==> src/rtl/matrix_pkg.sv <==
// Shared geometry, scan states and row-slice helper for the LED matrix scanner.
package matrix_pkg;

  localparam int unsigned MATRIX_COLUMNS = 5;
  localparam int unsigned MATRIX_ROWS    = 7;
  localparam int unsigned FRAME_BITS     = MATRIX_COLUMNS * MATRIX_ROWS;
  localparam int unsigned COL_BITS       = 3;

  typedef enum logic [1:0] {
    IDLE,
    DRIVE,
    BLANK
  } scan_state_t;

  // Row pattern for one column; bit r set means row r lit.
  function automatic logic [MATRIX_ROWS-1:0] row_slice(
    input logic [FRAME_BITS-1:0] frame,
    input logic [COL_BITS-1:0]   col
  );
    logic [MATRIX_ROWS-1:0] rows;
    rows = '0;
    for (int unsigned c = 0; c < MATRIX_COLUMNS; c++) begin
      if (col == COL_BITS'(c)) rows = frame[c*MATRIX_ROWS +: MATRIX_ROWS];
    end
    return rows;
  endfunction

endpackage

==> src/rtl/scan_timer.sv <==
// Loadable down-counter shared by the dwell and blank phases; done flags terminal count.
module scan_timer #(
  parameter int unsigned WIDTH = 1
) (
  input  logic             clock,
  input  logic             reset_n,
  input  logic             load,
  input  logic [WIDTH-1:0] load_value,
  output logic             done
);

  logic [WIDTH-1:0] count;

  // Load takes priority; otherwise count down and rest at zero.
  always_ff @(posedge clock or negedge reset_n) begin
    if (!reset_n) begin
      count <= '0;
    end else if (load) begin
      count <= load_value;
    end else if (count != '0) begin
      count <= count - WIDTH'(1);
    end
  end

  assign done = (count == '0);

endmodule

==> src/rtl/matrix_scan_controller.sv <==
// Column-multiplexed scan sequencer for the 5x7 LED matrix with double-buffered frames.
module matrix_scan_controller
  import matrix_pkg::*;
#(
  parameter int unsigned DWELL_CYCLES = 50000,
  parameter int unsigned BLANK_CYCLES = 500
) (
  input  logic                   clock,
  input  logic                   reset_n,
  input  logic                   enable,
  input  logic [FRAME_BITS-1:0]  frame_data,
  input  logic                   frame_valid,
  output logic                   frame_ready,
  output logic [MATRIX_COLUMNS-1:0] matrix_col,
  output logic [MATRIX_ROWS-1:0] matrix_row,
  output logic [COL_BITS-1:0]    active_column,
  output logic                   frame_start
);

  localparam int unsigned MAX_CYCLES = (DWELL_CYCLES > BLANK_CYCLES) ? DWELL_CYCLES : BLANK_CYCLES;
  localparam int unsigned CNT_BITS   = (MAX_CYCLES > 1) ? $clog2(MAX_CYCLES) : 1;
  localparam logic [CNT_BITS-1:0] DWELL_LOAD = CNT_BITS'(DWELL_CYCLES - 1);
  localparam logic [CNT_BITS-1:0] BLANK_LOAD = CNT_BITS'(BLANK_CYCLES - 1);
  localparam logic [COL_BITS-1:0] LAST_COL   = COL_BITS'(MATRIX_COLUMNS - 1);

  scan_state_t           state_q, state_d;
  logic [COL_BITS-1:0]   col_q, col_d;
  logic [FRAME_BITS-1:0] display_q, display_d;
  logic [FRAME_BITS-1:0] pending_q, pending_d;
  logic                  full_q, full_d;
  logic                  swap;
  logic                  accept;
  logic                  load;
  logic [CNT_BITS-1:0]   load_value;
  logic                  done;

  scan_timer #(
    .WIDTH (CNT_BITS)
  ) u_timer (
    .clock      (clock),
    .reset_n    (reset_n),
    .load       (load),
    .load_value (load_value),
    .done       (done)
  );

  // Sequencing: every state change reloads the timer, so it never wraps.
  always_comb begin
    state_d    = state_q;
    col_d      = col_q;
    load       = 1'b0;
    load_value = '0;
    swap       = 1'b0;
    if (!enable) begin
      state_d = IDLE;
      col_d   = '0;
      load    = 1'b1;
    end else begin
      unique case (state_q)
        IDLE: begin
          state_d    = DRIVE;
          col_d      = '0;
          load       = 1'b1;
          load_value = DWELL_LOAD;
          swap       = 1'b1;
        end
        DRIVE: begin
          if (done) begin
            state_d    = BLANK;
            load       = 1'b1;
            load_value = BLANK_LOAD;
          end
        end
        BLANK: begin
          if (done) begin
            state_d    = DRIVE;
            load       = 1'b1;
            load_value = DWELL_LOAD;
            if (col_q == LAST_COL) begin
              col_d = '0;
              swap  = 1'b1;
            end else begin
              col_d = col_q + COL_BITS'(1);
            end
          end
        end
        default: begin
          state_d = IDLE;
          col_d   = '0;
          load    = 1'b1;
        end
      endcase
    end
  end

  // Double buffer: on a swap edge the pending slot empties into display, so a frame
  // offered on that same edge is taken even though frame_ready showed full.
  always_comb begin
    accept    = frame_valid && (!full_q || swap);
    display_d = (swap && full_q) ? pending_q : display_q;
    pending_d = accept ? frame_data : pending_q;
    if (accept) begin
      full_d = 1'b1;
    end else if (swap) begin
      full_d = 1'b0;
    end else begin
      full_d = full_q;
    end
  end

  // State, column and frame buffer registers.
  always_ff @(posedge clock or negedge reset_n) begin
    if (!reset_n) begin
      state_q   <= IDLE;
      col_q     <= '0;
      display_q <= '0;
      pending_q <= '0;
      full_q    <= 1'b0;
    end else begin
      state_q   <= state_d;
      col_q     <= col_d;
      display_q <= display_d;
      pending_q <= pending_d;
      full_q    <= full_d;
    end
  end

  // Pin drive registered from next-state values so pins line up with the new state.
  always_ff @(posedge clock or negedge reset_n) begin
    if (!reset_n) begin
      matrix_col    <= '0;
      matrix_row    <= '1;
      active_column <= '0;
      frame_start   <= 1'b0;
    end else begin
      if (state_d == DRIVE) begin
        matrix_col <= MATRIX_COLUMNS'(1) << col_d;
        matrix_row <= ~row_slice(display_d, col_d);
      end else begin
        matrix_col <= '0;
        matrix_row <= '1;
      end
      active_column <= col_d;
      frame_start   <= (state_d == DRIVE) && (state_q != DRIVE) && (col_d == '0);
    end
  end

  assign frame_ready = ~full_q;

endmodule

==> config.mk <==
export PLATFORM = ihp-sg13g2
export DESIGN_NAME = matrix_scan_controller
export DESIGN_NICKNAME = d
export VERILOG_FILES = /design/src/rtl/matrix_pkg.sv /design/src/rtl/scan_timer.sv /design/src/rtl/matrix_scan_controller.sv
export SDC_FILE = /design/constraint.sdc
export NUM_CORES = 1
export LEC_CHECK = 0
export ABC_CLOCK_PERIOD_IN_PS = 2800
export BUFFER_PORTS_ARGS = -buffer_cell sg13g2_buf_4
export CAP_MARGIN = 5
export CORE_ASPECT_RATIO = 1.4
export CORE_MARGIN = 18
export CORE_UTILIZATION = 25
export DETAILED_ROUTE_END_ITERATION = 12
export GPL_TIMING_DRIVEN = 0
export PLACE_DENSITY = 0.49
export REMOVE_ABC_BUFFERS = 1
export SETUP_SLACK_MARGIN = 0.3
export SLEW_MARGIN = 10
export SYNTH_ARGS = -nofsm -noshare
export SYNTH_HDL_FRONTEND = slang
export SYNTH_SLANG_ARGS = --single-unit
==> constraint.sdc <==
create_clock -name clock -period 2.8 [get_ports clock]
set_input_delay 0.14 -clock clock [delete_from_list [all_inputs] [get_ports clock]]
set_output_delay 0.14 -clock clock [all_outputs]
set_load 0.01 [all_outputs]
==> run summary <==
Outcome - finished, violations left
Violated checks - fanout limit
Endpoint type of the worst setup path - flop
Row count - 57
Arrival time of the worst setup path - 2.50 ns
Post-Route Skew - 0.004491 ns
Sw power - 0.7027 mW
Class of the tightest hold or removal check - in2reg
Global-route usage over all layers - 4.617%
Logic pwr share - 10.2%
Share of the yosys chip area belonging to registers - 61.45%
Count of pins on the block boundary - 56
Transition time at the pin with the least slew margin - 0.3837 ns
Total congestion overflow after global routing - 0
Post-DP HPWL - 12290 um
Worst Path Required - 2.97 ns
Min-delay src - enable
Inserted Diodes - 0
Number of vias after detailed routing - 3028
Synthesized area - 0.008372 sq mm
Final setup violation count - 0
Setup CP Type - reg2reg
CTS tree - built
Hold Slack - 0.02289 ns
First-pass GRT wire length - 24320 um
Clk buf depth - 2
Detail Route Antenna Nets - 0
Clock slew at the register clock pins of the worst setup and hold paths - 0.03 ns
Layer with the highest usage - Metal2
Post-cts sizing count - 0
Count of state elements after synthesis - 105
Launch instance of the worst register-to-register path - u_timer.count[0]
Share of the clock period used by the worst path after layout - 83.34%
Number of warning messages in the yosys log - 1
Peak fanout along the critical path - 8
Iteration-0 DRC Markers - 198
FMAX - 428.6 MHz
GRT Metal2 Usage - 11.90%
Max-cap check violation count - 0
Buffers and inverters on the worst path - 3
Final critical path time including I/O delays and setup - 2.333 ns
Standby leakage power - 1509 nW
Final standard cell count with taps included and fillers excluded - 468
Placeable Area - 0.03320 sq mm
Total Routed Length - 15770 um
Post-Place Cells - 442
Layout overhead on the synthesized area - 20.11%
Unrepaired setup endpoints after global routing - false
Setup slack of the worst register-to-register path - 0.47 ns
Number of nets in the finished design - 502
Cells after synthesis - 366
FF-to-FF End - matrix_row[5]
Peak VDD IR - 0.007323 V
Power, Total - 4.267 mW
Internal - 3.562 mW
Cell type of the slowest stage on the worst timing path - or4_2
Distinct cell type count of the synthesized netlist - 31
Initial antenna violation count - 0
Well tap count - 0
Area of the die - 0.04814 sq mm
Metal4 demand-to-capacity share in global routing - 0.2003%
Sequential share of power - 59.3%
Number of clock buffers inserted by TritonCTS - 17
Average wire per standard cell - 33.69 um
Clock insertion delay at the later pin of the skew report - 0.30 ns
Number of clock sinks - 105
Die height - 252.5 um
Routability Congestion - 0.4765
Final hold violations - 0
Share of layout cells above drive strength 1 - 17.74%
CP dominant cell by count - buf_1
Vias per cell - 6.470
Root Buffer - buf_8
Pins over their fanout limit - 1
Hold Path Depth - 3
PwrDens - 424.3 mW/mm^2
FF-to-FF path depth - 11
CTS HTree Levels - 4
Pin count of the biggest net entering global routing - 17
Width of the die - 190.7 um
Switching part of the total power - 16.47%
Avg Inst Size Synth - 22.87 sq um
Maximum single-stage delay on the critical path - 0.32 ns
Number of iterations in the first detailed-routing pass - 4
Metal3 layer usage reported by global route - 6.906%
Port Buffer Count - 55
Family of cells with the greatest summed delay on the critical path - simple AND/OR/NAND/NOR gates
Chain of cells forming the critical path - or4_2, nor4_2, a21o_1, nand3_1, buf_1, buf_1, buf_1, mux2_1, and3_1, a221oi_1, o21ai_1
Number of fillers in the final layout - 2175
Hold worst-path end - u_timer.count[6]
Slew Viols, Final - 0
Final-layout setup total negative slack - 0 ns
Vias in the first global route - 3340
Worst slew margin relative to its limit - 84.70%
Kind of start point of the critical path - flop
Count of unresolved DRC violations after routing - 0
Clk network pwr share - 30.5%
Effective utilization at floorplan - 25.22%
layout make-up:
class / instances / area, sq um / share of cell area (%)
clock inverters: 7 / 38.10 / 0.3789
multi-input cells: 223 / 2914 / 28.98
clock buffers: 17 / 749.3 / 7.452
flip-flops and latches: 105 / 5144 / 51.15
repair buffers: 94 / 1090 / 10.84
inverters: 22 / 119.8 / 1.191
cell families after synthesis:
group | Yosys count | share of synthesized area (%)
compound gates | 50 | 6.173
buf+inv | 38 | 3.750
simple gates | 86 | 10.21
flops | 105 | 61.45
xor+xnor | 10 | 1.734
mux | 77 | 16.69
worst max path at each step:
stage,from,to,depth (start not counted)
final,u_timer.count[0],matrix_row[5],11
after global routing,u_timer.count[0],matrix_row[0],11
after CTS,u_timer.count[0],matrix_row[5],11
after detailed placement,u_timer.count[0],matrix_row[5],11
after global placement,u_timer.count[0],matrix_row[0],8
after floorplan,u_timer.count[0],matrix_row[6],8
through the flow:
step | setup slack [ns] | area (sq um) | util, %
finish | 0.4666 | 10060 | 30.29
CTS | 0.4376 | 10060 | 30.29
detailed placement | 0.2511 | 9244 | 27.85
global placement | -0.7172 | 8976 | 27.04
global route | 0.3014 | 10060 | 30.29
floorplan | 0.1904 | 8178 | -
worst register-to-register path, delay by kind of cell, from the launching register on:
family	cells	stage delay, ns
AND/OR/NAND/NOR	4	0.71
buffers and inverters	3	0.71
AO/OA/AOI/OAI	3	0.37
flip-flops	1	0.24
multiplexers	1	0.18
synth_stat cells, drive strengths merged:
master | count | share of area (%)
nor2 | 20 | 1.9
nand2b | 4 | 0.43
nand2 | 13 | 1.2
and2 | 5 | 0.54
inv | 22 | 1.4
or4 | 2 | 0.39
a221oi | 6 | 1.0
a22oi | 9 | 1.2
xnor2 | 7 | 1.2
mux2 | 77 | 17
nor2b | 5 | 0.54
a21oi | 6 | 0.65
nor4 | 7 | 1.6
nor3 | 9 | 0.98
nand4 | 3 | 0.39
o21ai | 25 | 2.7
xor2 | 3 | 0.52
nand3 | 6 | 0.65
or2 | 3 | 0.33
buf | 16 | 2.3
and3 | 7 | 1.1
nand3b | 1 | 0.15
a21o | 4 | 0.61
or3 | 1 | 0.15
dfrbpq | 105 | 61
power groups by stage:
stage	combinational, mW	sequential (mW)	clock [mW]
final	0.435	2.53	1.30
after global routing	0.482	2.56	1.38
after CTS	0.443	2.54	1.32
after detailed placement	0.439	2.55	0
after global placement	0.445	2.55	0
after floorplan	0.307	2.52	0
flip-flops by register name, indices dropped and copies added (netlist names):
| signal | flops |
|---|---|
| active_column | 3 |
| display_q | 35 |
| frame_start | 1 |
| full_q | 1 |
| matrix_col | 5 |
| matrix_row | 7 |
| pending_q | 35 |
| state_q | 2 |
| u_timer.count | 16 |
routing by layer:
layer	wire [um]	vias up	part of all wire (%)
Metal5	0	-	0
Metal4	321	0	2.0
Metal3	6670	51	42
Metal2	8777	1402	56
Metal1	-	1575	-
cell usage in the layout (no fill, tap or decap), drive strengths merged, types with 7 or more instances in the layout:
| cell type | instances |
|---|---|
| buf | 110 |
| inv | 29 |
| nand2 | 13 |
| o21ai | 25 |
| dfrbpq | 105 |
| nor2 | 20 |
| and3 | 7 |
| a22oi | 9 |
| nor3 | 9 |
| xnor2 | 7 |
| nor4 | 7 |
| mux2 | 77 |
repair_timing:
action                     CTS  global route
setup endpoints to repair    3             0
setup buffers                1             0
hold buffers                 1             0
hold endpoints to repair     1             0
Power figures use the tool's default switching activity.
